`src/rtl/arb_mux_pkg.sv`:
```
// Shared defaults and the source-index width helper for the arb_mux N:1 arbitrated mux.

package arb_mux_pkg;

   localparam int ARB_MUX_WIDTH  = 32;
   localparam int ARB_MUX_NUM_IN = 4;

   // Bits needed to index n channels, never less than one.
   function automatic int idx_width(input int n);
      int w;
      w = 1;
      while ((32'sd1 << w) < n) begin
         w = w + 1;
      end
      return w;
   endfunction

endpackage

```
`src/rtl/arb_mux_arbiter.sv`:
```
// Request arbiter for arb_mux: one-hot grant plus its index.
// ARB_MUX_RR_EN selects round-robin with a pointer register; otherwise fixed lowest-index priority.

module arb_mux_arbiter
   import arb_mux_pkg::*;
#(
   parameter int NUM_IN = ARB_MUX_NUM_IN,
   parameter int SRC_W  = idx_width(ARB_MUX_NUM_IN)
) (
   input  logic              clk,
   input  logic              rst_n,
   input  logic [NUM_IN-1:0] req_i,
   input  logic              advance_i,
   output logic [NUM_IN-1:0] grant_o,
   output logic [SRC_W-1:0]  grant_idx_o
);

   logic [NUM_IN-1:0] grant_s;
   logic [SRC_W-1:0]  grant_idx_s;

`ifdef ARB_MUX_RR_EN

   logic [SRC_W-1:0] ptr_q;
   logic [SRC_W-1:0] ptr_d;

   // Pointer register: points at the channel with highest priority next cycle.
   always_ff @(posedge clk or negedge rst_n) begin
      if (!rst_n) begin
         ptr_q <= '0;
      end else begin
         ptr_q <= ptr_d;
      end
   end

   // Pointer moves just past the granted channel, only when a transfer happens.
   always_comb begin
      ptr_d = ptr_q;
      if (advance_i) begin
         if (grant_idx_s == SRC_W'(NUM_IN - 1)) begin
            ptr_d = '0;
         end else begin
            ptr_d = grant_idx_s + SRC_W'(1);
         end
      end else begin
         ptr_d = ptr_q;
      end
   end

   // Search from the pointer upwards, wrapping, and take the first requester.
   always_comb begin : rr_search
      logic found;
      int   pos;
      grant_s     = '0;
      grant_idx_s = '0;
      found       = 1'b0;
      pos         = 0;
      for (int k = 0; k < NUM_IN; k++) begin
         pos = int'(ptr_q) + k;
         if (pos >= NUM_IN) begin
            pos = pos - NUM_IN;
         end else begin
            pos = pos;
         end
         if (!found && req_i[pos]) begin
            found        = 1'b1;
            grant_s[pos] = 1'b1;
            grant_idx_s  = SRC_W'(pos);
         end else begin
            found = found;
         end
      end
   end

`else

   logic unused_s;
   assign unused_s = ^{clk, rst_n, advance_i};

   // Fixed priority: scanning downwards lets the lowest set index win.
   always_comb begin
      grant_s     = '0;
      grant_idx_s = '0;
      for (int i = NUM_IN - 1; i >= 0; i--) begin
         if (req_i[i]) begin
            grant_s     = '0;
            grant_s[i]  = 1'b1;
            grant_idx_s = SRC_W'(i);
         end else begin
            grant_s = grant_s;
         end
      end
   end

`endif

   assign grant_o     = grant_s;
   assign grant_idx_o = grant_idx_s;

endmodule

```
`src/rtl/arb_mux.sv`:
```
// N:1 arbitrated mux with a single-entry output register (valid/ready on every port).
// Arbitration mode is chosen by the ARB_MUX_RR_EN macro (round-robin when defined, fixed priority otherwise).

module arb_mux
   import arb_mux_pkg::*;
#(
   parameter int WIDTH  = ARB_MUX_WIDTH,
   parameter int NUM_IN = ARB_MUX_NUM_IN,
   parameter int SRC_W  = idx_width(ARB_MUX_NUM_IN)
) (
   input  logic                    clk,
   input  logic                    rst_n,
   input  logic [NUM_IN-1:0]       in_valid,
   input  logic [NUM_IN*WIDTH-1:0] in_data,
   output logic [NUM_IN-1:0]       in_ready,
   output logic                    out_valid,
   output logic [WIDTH-1:0]        out_data,
   output logic [SRC_W-1:0]        out_src,
   input  logic                    out_ready
);

   logic              out_valid_q, out_valid_d;
   logic [WIDTH-1:0]  out_data_q,  out_data_d;
   logic [SRC_W-1:0]  out_src_q,   out_src_d;

   logic              can_accept_s;
   logic              xfer_s;
   logic [NUM_IN-1:0] grant_s;
   logic [SRC_W-1:0]  grant_idx_s;
   logic [WIDTH-1:0]  sel_data_s;

   assign can_accept_s = !out_valid_q || out_ready;
   assign xfer_s       = can_accept_s && (|in_valid);

   arb_mux_arbiter #(
      .NUM_IN (NUM_IN),
      .SRC_W  (SRC_W)
   ) u_arbiter (
      .clk         (clk),
      .rst_n       (rst_n),
      .req_i       (in_valid),
      .advance_i   (xfer_s),
      .grant_o     (grant_s),
      .grant_idx_o (grant_idx_s)
   );

   // rst_n gates the grant so in_ready is zero during reset without waiting for a clock.
   always_comb begin
      if (rst_n && can_accept_s) begin
         in_ready = grant_s;
      end else begin
         in_ready = '0;
      end
   end

   // One-hot grant selects the word; independent of the grant index encoding.
   always_comb begin
      sel_data_s = '0;
      for (int i = 0; i < NUM_IN; i++) begin
         if (grant_s[i]) begin
            sel_data_s = sel_data_s | in_data[i*WIDTH +: WIDTH];
         end else begin
            sel_data_s = sel_data_s;
         end
      end
   end

   // Output register next state: fill (possibly while draining), drain, or hold.
   always_comb begin
      out_valid_d = out_valid_q;
      out_data_d  = out_data_q;
      out_src_d   = out_src_q;
      if (xfer_s) begin
         out_valid_d = 1'b1;
         out_data_d  = sel_data_s;
         out_src_d   = grant_idx_s;
      end else if (out_ready) begin
         out_valid_d = 1'b0;
      end else begin
         out_valid_d = out_valid_q;
      end
   end

   // Output register state.
   always_ff @(posedge clk or negedge rst_n) begin
      if (!rst_n) begin
         out_valid_q <= 1'b0;
         out_data_q  <= '0;
         out_src_q   <= '0;
      end else begin
         out_valid_q <= out_valid_d;
         out_data_q  <= out_data_d;
         out_src_q   <= out_src_d;
      end
   end

   assign out_valid = out_valid_q;
   assign out_data  = out_data_q;
   assign out_src   = out_src_q;

endmodule

```
`config.mk`:
```
export PLATFORM = asap7
export DESIGN_NAME = arb_mux
export DESIGN_NICKNAME = d
export VERILOG_FILES = /design/src/rtl/arb_mux_pkg.sv /design/src/rtl/arb_mux_arbiter.sv /design/src/rtl/arb_mux.sv
export SDC_FILE = /design/constraint.sdc
export NUM_CORES = 1
export LEC_CHECK = 0
export ABC_AREA = 1
export BUFFER_PORTS_ARGS = -buffer_cell BUFx2_ASAP7_75t_R
export CAP_MARGIN = 20
export CORE_UTILIZATION = 30
export CORNER = BC
export CTS_CLUSTER_DIAMETER = 10
export DETAILED_ROUTE_END_ITERATION = 6
export PLACE_DENSITY = 0.63
export SKIP_CTS_REPAIR_TIMING = 1
export SLEW_MARGIN = 10
export SYNTH_ARGS = -nofsm -noshare
export SYNTH_HDL_FRONTEND = slang
export SYNTH_HIERARCHICAL = 1
export SYNTH_MINIMUM_KEEP_SIZE = 0
export SYNTH_SLANG_ARGS = --single-unit
```
`constraint.sdc`:
```
# times in ps, capacitances in fF
create_clock -name clk -period 310 [get_ports clk]
set_input_delay 46.5 -clock clk [delete_from_list [all_inputs] [get_ports clk]]
set_output_delay 46.5 -clock clk [all_outputs]
set_load 5 [all_outputs]
```
==> results of run 1 <==
-- power by group through the flow --
stage                     logic [mW]  registers [mW]  clock network, mW
after floorplan                0.186           0.170                  0
after global placement         0.264           0.170                  0
after detailed placement       0.266           0.171                  0
after CTS                      0.266           0.167              0.131
after global routing           0.277           0.168              0.136
final                          0.264           0.167              0.128
-- registers in the layout (all words and copies together) (netlist names) --
name,cells
out_valid,1
out_data,32
out_src,2
-- logic make-up after synthesis --
kind of cell | Yosys count | share of synthesized area, %
AOI/OAI and AO/OA | 137 | 33.47
and+or+nand+nor | 109 | 23.27
DFF | 35 | 27.79
other | 1 | 0.09160
buffers and inverters | 132 | 15.39
-- metal layers --
| metal | vias up | global-route usage [%] |
|---|---|---|
| M7 | - | 0 |
| M6 | 0 | 0 |
| M5 | 0 | 3.064 |
| M4 | 99 | 2.810 |
| M3 | 281 | 14.09 |
| M2 | 2121 | 15.08 |
| M1 | 1608 | - |
-- per-stage QoR --
stage | cell area [µm²] | util (%) | worst slack, ps | total power [mW]
6_report | 63.88 | 40.88 | 92.96 | 0.5588
5_1_grt | 63.88 | 40.88 | 87.49 | 0.5813
4_1_cts | 63.88 | 40.88 | 92.94 | 0.5644
3_5_place_dp | 62.94 | 40.28 | 92.04 | 0.4364
3_3_place_gp | 62.94 | 40.28 | 91.50 | 0.4342
2_1_floorplan | 49.24 | - | 112.4 | 0.3558
-- cell usage in the layout, fill, tap and decap left out --
cell,synthesis,layout
BUFx2,21,174
OAI21x1,133,133
INVx1,103,103
NAND2x1,74,74
DFFASRHQNx1,35,35
TIEHIx1,1,35
NAND2x2,25,25
BUFx3,0,8
NOR2x1,6,6
BUFx4,0,5
BUFx6f,2,3
OA211x2,2,2
NOR2x2,2,2
AOI21x1,2,2
AND2x2,2,2
BUFx8,0,2
INVx2,2,2
-- critical path: cells and delay by family --
| family | cells | cell delay, ps |
|---|---|---|
| simple gates | 1 | 22 |
| compound gates | 1 | 31 |
| buf+inv | 3 | 64 |
-- final timing paths --
check,startpoint,to,slack (ps)
worst min-delay path,rst_n,out_valid,7
max in group asynchronous,rst_n,out_data[12],248
worst min register to register,out_src[0],out_src[0],39
worst max register to register,out_valid,out_data[0],122
min in group clk,out_ready,out_valid,18
worst max-delay path,in_valid[0],in_ready[1],93
-- layout make-up --
cell class,count,area share (%)
Inverter,105,7.236
Sequential cell,35,20.77
Clock buffer,8,1.461
Tie cell,35,2.397
Timing Repair Buffer,184,21.52
Multi-Input combinational cell,246,42.41
Tap cell,92,4.200
==> results.py, run 1 <==
metrics = {
    "layout": {
        "final-seq-area_um2": 13.27,
        "fillers": 820,
        "area.growth.synth_to_final_pct": 33.77,
        "layout.cells.non_filler": 705,
        "n_antenna_cell": 0,
        "fin_nets": 747,
        "layout-drive-gt1-share_pct": 36.70,
        "multi_input_area_um2": 27.09,
    },
    "floorplanning": {
        "rows": 46,
        "die-area_um2": 213.6,
        "die_w_um": 14.62,
        "die_y_um": 14.62,
        "ioPinCount": 174,
        "coreArea_um2": 156.3,
        "floorplan.initialDensity_pct": 30.56,
    },
    "logic_synthesis": {
        "async_flop_share_pct": 100.0,
        "yosysWarnings": 33,
        "synthTopCellsByArea": "OAI21x1, DFFASRHQNx1, NAND2x1",
        "ys_top_cells_by_count": "OAI21x1, INVx1, NAND2x1, DFFASRHQNx1, NAND2x2",
        "yosysTopAreaCellShare_pct": 32.49,
        "synthesis.area_um2": 47.75,
        "syn_area_per_cell_um2": 0.1153,
        "yosysMostFrequentCell": "OAI21x1",
        "seq_area_frac_synth_pct": 27.79,
        "ys_types": 16,
        "synth_top_area_cell": "OAI21x1",
        "ys_ff_latch": 35,
        "dominantRegCellSynth": "DFFASRHQNx1",
        "syn_inst": 414,
    },
    "power_and_ir_drop": {
        "combPwrFrac_pct": 47.3,
        "swShare_pct": 41.24,
        "internal-power_mw": 0.3283,
        "switching_power_mw": 0.2305,
        "power_frac_clock_pct": 22.8,
        "peakVddDrop_mv": 1.942,
        "powerDensity_mw_per_mm2": 8748,
        "leakage_nw": 32.37,
        "sequentialPowerShare_pct": 29.9,
    },
    "sta": {
        "fin_skew_ps": 1.705,
        "rsz0062_at_grt": "no",
        "relSlewSlack_pct": 64.72,
        "drv_slew": 0,
        "finalCritPeriodShare_pct": 70.01,
        "finalHoldViolCount": 0,
        "worst_slew_pin_slew_ps": 112.9,
        "fin_tns_setup_ps": 0,
        "fmax_mhz": 4608,
        "whs_ps": 6.532,
        "fin_crit_ps": 217.0,
        "setup_viol": 0,
    },
    "detailed_routing": {
        "ant_nets": 0,
        "vias_per_cell": 5.828,
        "wl_m3_um": 567,
        "wl_per_cell_um": 1.770,
        "top_layer_used": "M5",
        "wl_m2_um": 442,
        "drcViolationCount": 0,
        "drtIter0Drc": 39,
        "vias": 4109,
        "dr_wl_m4_um": 148,
        "first_pass_iters": 3,
        "wl_mm": 1.248,
    },
    "setup_path": {
        "worstPathArrival_ps": 171,
        "slowest_delay_ps": 31,
        "crit_top_cell": "BUFx2",
        "reg2reg_depth": 5,
        "crit_chain": "BUFx2, BUFx6f, NOR2x1, OA211x2, BUFx2",
        "critPathLaunchType": "input port",
        "end_kind": "primary output",
        "worstPathRequired_ps": 264,
        "criticalPathCategory": "input port to primary output",
        "crit_fanout": 35,
        "cp_slowest_cell": "OA211x2",
    },
    "grt": {
        "grt_pass1_wl_mm": 1.969,
        "grt_pass1_vias": 4220,
        "track_usage_pct": 7.167,
        "grt_max_degree": 37,
        "grt.overflow.total": 0,
    },
    "clock_tree": {
        "cts_tree": "built",
        "clockRootBuffer": "BUFx4",
        "clkTransAtPathRegs_ps": 15,
        "cts.sinks": 35,
        "h-tree-depth": 2,
        "cts_max_path_buffers": 2,
        "cts_buffers": 5,
        "clk_latency_ps": 40,
    },
    "status": {
        "status": "finished, final reports clean",
    },
    "min_path": {
        "hold_path.class": "input port to async pin",
    },
    "run": {
        "drv_cap": 0,
    },
    "placed_design": {
        "dp_cells": 697,
        "gp_congestion": 0.5613,
        "place_hpwl_mm": 1.018,
        "port_buffers": 173,
    },
}
(Power assumes the default switching activity.)
==> run 2: changes to the inputs <==
--- a/config.mk
+++ b/config.mk
@@ -12,7 +12,7 @@
 export CORNER = BC
 export CTS_CLUSTER_DIAMETER = 10
 export DETAILED_ROUTE_END_ITERATION = 6
-export PLACE_DENSITY = 0.63
+export PLACE_DENSITY = 0.65
 export SKIP_CTS_REPAIR_TIMING = 1
 export SLEW_MARGIN = 10
 export SYNTH_ARGS = -nofsm -noshare
==> constraint.sdc (replaced) <==
# times in ps, capacitances in fF
create_clock -name clk -period 188 [get_ports clk]
set_input_delay 28.2 -clock clk [delete_from_list [all_inputs] [get_ports clk]]
set_output_delay 28.2 -clock clk [all_outputs]
set_load 5 [all_outputs]
==> results.py, run 2 (synthesis results as in run 1) <==
metrics = {
    "detailed_routing": {
        "vias": 4114,
        "ant_nets": 0,
        "wl_per_cell_um": 1.767,
        "wl_mm": 1.258,
        "drtIter0Drc": 51,
        "first_pass_iters": 4,
        "vias_per_cell": 5.778,
        "drcViolationCount": 0,
    },
    "placed_design": {
        "place_hpwl_mm": 1.043,
        "gp_congestion": 0.5546,
        "pre_cts_ws_ps": 15.16,
        "dp_cells": 702,
        "port_buffers": 173,
        "dpl_cell_area_um2": 63.73,
    },
    "grt": {
        "grt.overflow.total": 0,
        "track_usage_pct": 7.268,
        "grt_pass1_wl_mm": 1.984,
        "grt_pass1_vias": 4192,
        "grt_max_degree": 34,
    },
    "setup_path": {
        "cp_slowest_cell": "DFFASRHQNx1",
        "worstPathArrival_ps": 152,
        "crit_chain": "BUFx3, OAI21x1, NOR2x1, BUFx2",
        "slowest_delay_ps": 44,
        "worstPathRequired_ps": 160,
        "critPathLaunchType": "flip-flop",
        "criticalPathCategory": "flip-flop to primary output",
        "end_kind": "primary output",
        "crit_fanout": 5,
    },
    "sta": {
        "finalHoldViolCount": 0,
        "relSlewSlack_pct": 76.25,
        "fin_crit_ps": 180.5,
        "fin_skew_ps": 2.450,
        "worst_slew_pin_slew_ps": 75.98,
        "whs_ps": 10.23,
        "drv_slew": 0,
        "setup_viol": 0,
        "fmax_mhz": 5539,
        "rsz0062_at_grt": "no",
        "fin_tns_setup_ps": 0,
        "finalCritPeriodShare_pct": 96.02,
        "worst_slack_ps": 7.475,
    },
    "floorplanning": {
        "rows": 46,
        "ioPinCount": 174,
        "die-area_um2": 213.6,
        "floorplan.initialDensity_pct": 30.56,
        "die_w_um": 14.62,
        "coreArea_um2": 156.3,
        "die_y_um": 14.62,
    },
    "layout": {
        "final_area_um2": 64.62,
        "fin_nets": 756,
        "mostFrequentLayoutCell": "BUFx2",
        "n_antenna_cell": 0,
        "largest_register_ffs": 32,
        "layout-drive-gt1-share_pct": 37.42,
        "mostFrequentLayoutCells": "BUFx2, OAI21x1, INVx1, NAND2x1",
        "postLayoutCoreUtil_pct": 41.35,
        "layout.cells.non_filler": 712,
        "area.growth.synth_to_final_pct": 35.33,
    },
    "power_and_ir_drop": {
        "power.total_mw": 0.8767,
        "combPwrFrac_pct": 50.3,
        "switching_power_mw": 0.3783,
        "power_frac_clock_pct": 18.3,
        "peakVddDrop_mv": 2.700,
        "powerDensity_mw_per_mm2": 13570,
        "leakage_nw": 33.36,
        "sequentialPowerShare_pct": 31.4,
        "swShare_pct": 43.15,
        "internal-power_mw": 0.4984,
    },
    "min_path": {
        "hold_path.class": "input port to async pin",
    },
    "status": {
        "status": "finished, final reports clean",
    },
    "clock_tree": {
        "cts.sinks": 35,
        "clkTransAtPathRegs_ps": 16,
        "cts_max_path_buffers": 2,
        "cts_buffers": 5,
        "h-tree-depth": 2,
        "cts_tree": "built",
        "clk_latency_ps": 41,
        "clockRootBuffer": "BUFx4",
    },
    "run": {
        "drv_cap": 0,
    },
}
==> run 2: final cells by class <==
cell class                      instances  area [µm²]
Tie cell                               35       1.531
Sequential cell                        35       13.27
Clock buffer                            6      0.5832
Tap cell                               92       2.683
Fill cell                             817       91.65
Multi-Input combinational cell        246       27.09
Inverter                              105       4.622
Timing Repair Buffer                  193       14.84
==> run 2: power by group through the flow <==
stage / logic [mW] / registers, mW / clock network, mW
3_5_place_dp: 0.442 / 0.281 / 0
3_3_place_gp: 0.438 / 0.281 / 0
5_1_grt: 0.463 / 0.277 / 0.173
6_report: 0.441 / 0.275 / 0.161
2_1_floorplan: 0.307 / 0.280 / 0
4_1_cts: 0.443 / 0.276 / 0.166
==> run 2: worst paths after layout <==
path	start	end	slack, ps	cells past startpoint
hold / removal	rst_n	out_src[0]	10	3
setup / recovery	out_valid	in_ready[3]	7	4
max in group asynchronous	rst_n	out_data[16]	141	3
min in group clk	out_ready	out_valid	10	3
hold reg to reg	out_src[1]	out_src[1]	38	1
setup reg to reg	out_valid	out_data[4]	21	6
==> run 2: worst max-delay path, delay by kind of cell, from the launching register on <==
kind / cells / cell delay [ps]
AO/OA/AOI/OAI: 1 / 14
buffers and inverters: 2 / 42
flip-flops: 1 / 44
AND/OR/NAND/NOR: 1 / 11
==> run 2: metal layers <==
metal | routed length, µm | share of wire [%] | up-vias | global-route usage [%]
M6 | 0 | 0 | 0 | 0
M3 | 570 | 45 | 281 | 14.19
M2 | 457 | 36 | 2116 | 15.72
M5 | 71 | 5.6 | 0 | 2.347
M7 | 0 | 0 | - | 0
M4 | 159 | 13 | 93 | 3.238
M1 | - | - | 1624 | -
==> run 3: changes to the inputs <==
--- a/config.mk
+++ b/config.mk
@@ -5,14 +5,13 @@
 export SDC_FILE = /design/constraint.sdc
 export NUM_CORES = 1
 export LEC_CHECK = 0
-export ABC_AREA = 1
 export BUFFER_PORTS_ARGS = -buffer_cell BUFx2_ASAP7_75t_R
 export CAP_MARGIN = 20
 export CORE_UTILIZATION = 30
 export CORNER = BC
 export CTS_CLUSTER_DIAMETER = 10
 export DETAILED_ROUTE_END_ITERATION = 6
-export PLACE_DENSITY = 0.65
+export PLACE_DENSITY = 0.69
 export SKIP_CTS_REPAIR_TIMING = 1
 export SLEW_MARGIN = 10
 export SYNTH_ARGS = -nofsm -noshare
==> results.py, run 3 <==
metrics = {
    "power_and_ir_drop": {
        "power.total_mw": 0.8431,
        "combPwrFrac_pct": 43.2,
        "switching_power_mw": 0.2895,
        "internal-power_mw": 0.5535,
        "leakage_nw": 22.89,
        "sequentialPowerShare_pct": 34.9,
        "power_frac_clock_pct": 21.9,
        "peakVddDrop_mv": 5.044,
        "swShare_pct": 34.34,
        "powerDensity_mw_per_mm2": 16670,
    },
    "sta": {
        "worst_slew_pin_slew_ps": 73.13,
        "finalCritPeriodShare_pct": 96.22,
        "fmax_mhz": 5528,
        "fin_crit_ps": 180.9,
        "relSlewSlack_pct": 77.15,
        "fin_tns_setup_ps": 0,
        "finalHoldViolCount": 0,
        "fin_skew_ps": 3.322,
        "drv_slew": 0,
        "setup_viol": 0,
    },
    "placed_design": {
        "dp_cells": 519,
        "place_hpwl_um": 844,
        "gp_congestion": 0.5367,
        "port_buffers": 173,
        "dpl_cell_area_um2": 49.54,
    },
    "logic_synthesis": {
        "yosysWarnings": 33,
        "syn_inst": 245,
        "syn_area_per_cell_um2": 0.1384,
        "synthesis.area_um2": 33.90,
    },
    "detailed_routing": {
        "vias_per_cell": 6.578,
        "ant_nets": 0,
        "drcViolationCount": 0,
        "wl_mm": 1.072,
        "wl_per_cell_um": 2.026,
        "first_pass_iters": 4,
        "drtIter0Drc": 130,
        "vias": 3480,
    },
    "floorplanning": {
        "coreArea_um2": 111.5,
        "die-area_um2": 159.5,
        "floorplan.initialDensity_pct": 30.42,
        "die_y_um": 12.63,
        "ioPinCount": 174,
        "rows": 39,
        "die_w_um": 12.63,
    },
    "grt": {
        "grt_pass1_vias": 3567,
        "track_usage_pct": 8.129,
        "grt_max_degree": 36,
        "grt_pass1_wl_mm": 1.672,
        "grt.overflow.total": 0,
    },
    "clock_tree": {
        "cts_max_path_buffers": 2,
        "clkTransAtPathRegs_ps": 24,
        "clockRootBuffer": "BUFx2",
        "cts.sinks": 35,
        "cts_tree": "built",
        "h-tree-depth": 2,
        "cts_buffers": 5,
        "clk_latency_ps": 39,
    },
    "setup_path": {
        "critPathLaunchType": "flip-flop",
        "end_kind": "primary output",
        "worstPathArrival_ps": 153,
        "worstPathRequired_ps": 160,
        "reg2reg_depth": 4,
        "crit_fanout": 12,
        "criticalPathCategory": "flip-flop to primary output",
    },
    "layout": {
        "layout-drive-gt1-share_pct": 52.55,
        "mostFrequentLayoutCells": "BUFx2, INVx1, AO21x1, DFFASRHQNx1, TIEHIx1",
        "largest_register_ffs": 32,
        "mostFrequentLayoutCell": "BUFx2",
        "final_area_um2": 50.56,
        "n_antenna_cell": 0,
        "fin_nets": 585,
        "layout.cells.non_filler": 529,
        "postLayoutCoreUtil_pct": 45.37,
        "area.growth.synth_to_final_pct": 49.16,
    },
    "run": {
        "drv_cap": 0,
    },
    "status": {
        "status": "finished, final reports clean",
    },
    "min_path": {
        "hold_path.class": "input port to flip-flop",
        "min_path_cells": 3,
    },
}
run 3: worst paths after layout:
| check | startpoint | endpoint | slack (ps) |
|---|---|---|---|
| min in group asynchronous | rst_n | out_valid | 12 |
| setup / recovery | out_valid | in_ready[3] | 7 |
| hold / removal | out_ready | out_valid | 4 |
| hold reg to reg | out_src[1] | out_src[1] | 49 |
| setup reg to reg | out_valid | out_data[2] | 35 |
| max in group asynchronous | rst_n | out_data[31] | 147 |
run 3: final cells by class:
cell class / count / area (µm²)
Sequential cell: 35 / 13.27
Tap cell: 78 / 2.274
Multi-Input combinational cell: 147 / 16.90
Tie cell: 35 / 1.531
Fill cell: 611 / 60.89
Inverter: 38 / 1.677
Timing Repair Buffer: 188 / 14.13
Clock buffer: 8 / 0.7873
run 3: power groups by stage:
stage / clock network, mW / registers [mW] / logic (mW)
6_report: 0.185 / 0.294 / 0.364
5_1_grt: 0.198 / 0.296 / 0.381
4_1_cts: 0.190 / 0.295 / 0.365
3_5_place_dp: 0 / 0.302 / 0.364
3_3_place_gp: 0 / 0.301 / 0.361
2_1_floorplan: 0 / 0.301 / 0.237
run 3: critical path, cell delays in order, from the launching register on:
cell	delay, ps
DFFASRHQNx1	48
OR2x6	24
AND3x1	19
BUFx2	20
run 3: routing by layer:
| layer | wire length (µm) | share of wire (%) | vias to the layer above | GRT usage, % |
|---|---|---|---|---|
| M7 | 0 | 0 | - | 0 |
| M2 | 357 | 33 | 1764 | 16.36 |
| M6 | 0 | 0 | 0 | 0 |
| M5 | 89 | 8.3 | 0 | 4.358 |
| M3 | 475 | 44 | 332 | 15.20 |
| M1 | - | - | 1284 | - |
| M4 | 149 | 14 | 100 | 4.341 |
run 3: metrics by stage:
step	hold WS, ps	setup WS, ps
floorplan	11.30	42.86
global placement	33.84	14.47
detailed placement	33.85	12.53
CTS	-18.39	0.2538
global route	1.452	-0.4867
finish	4.043	7.100
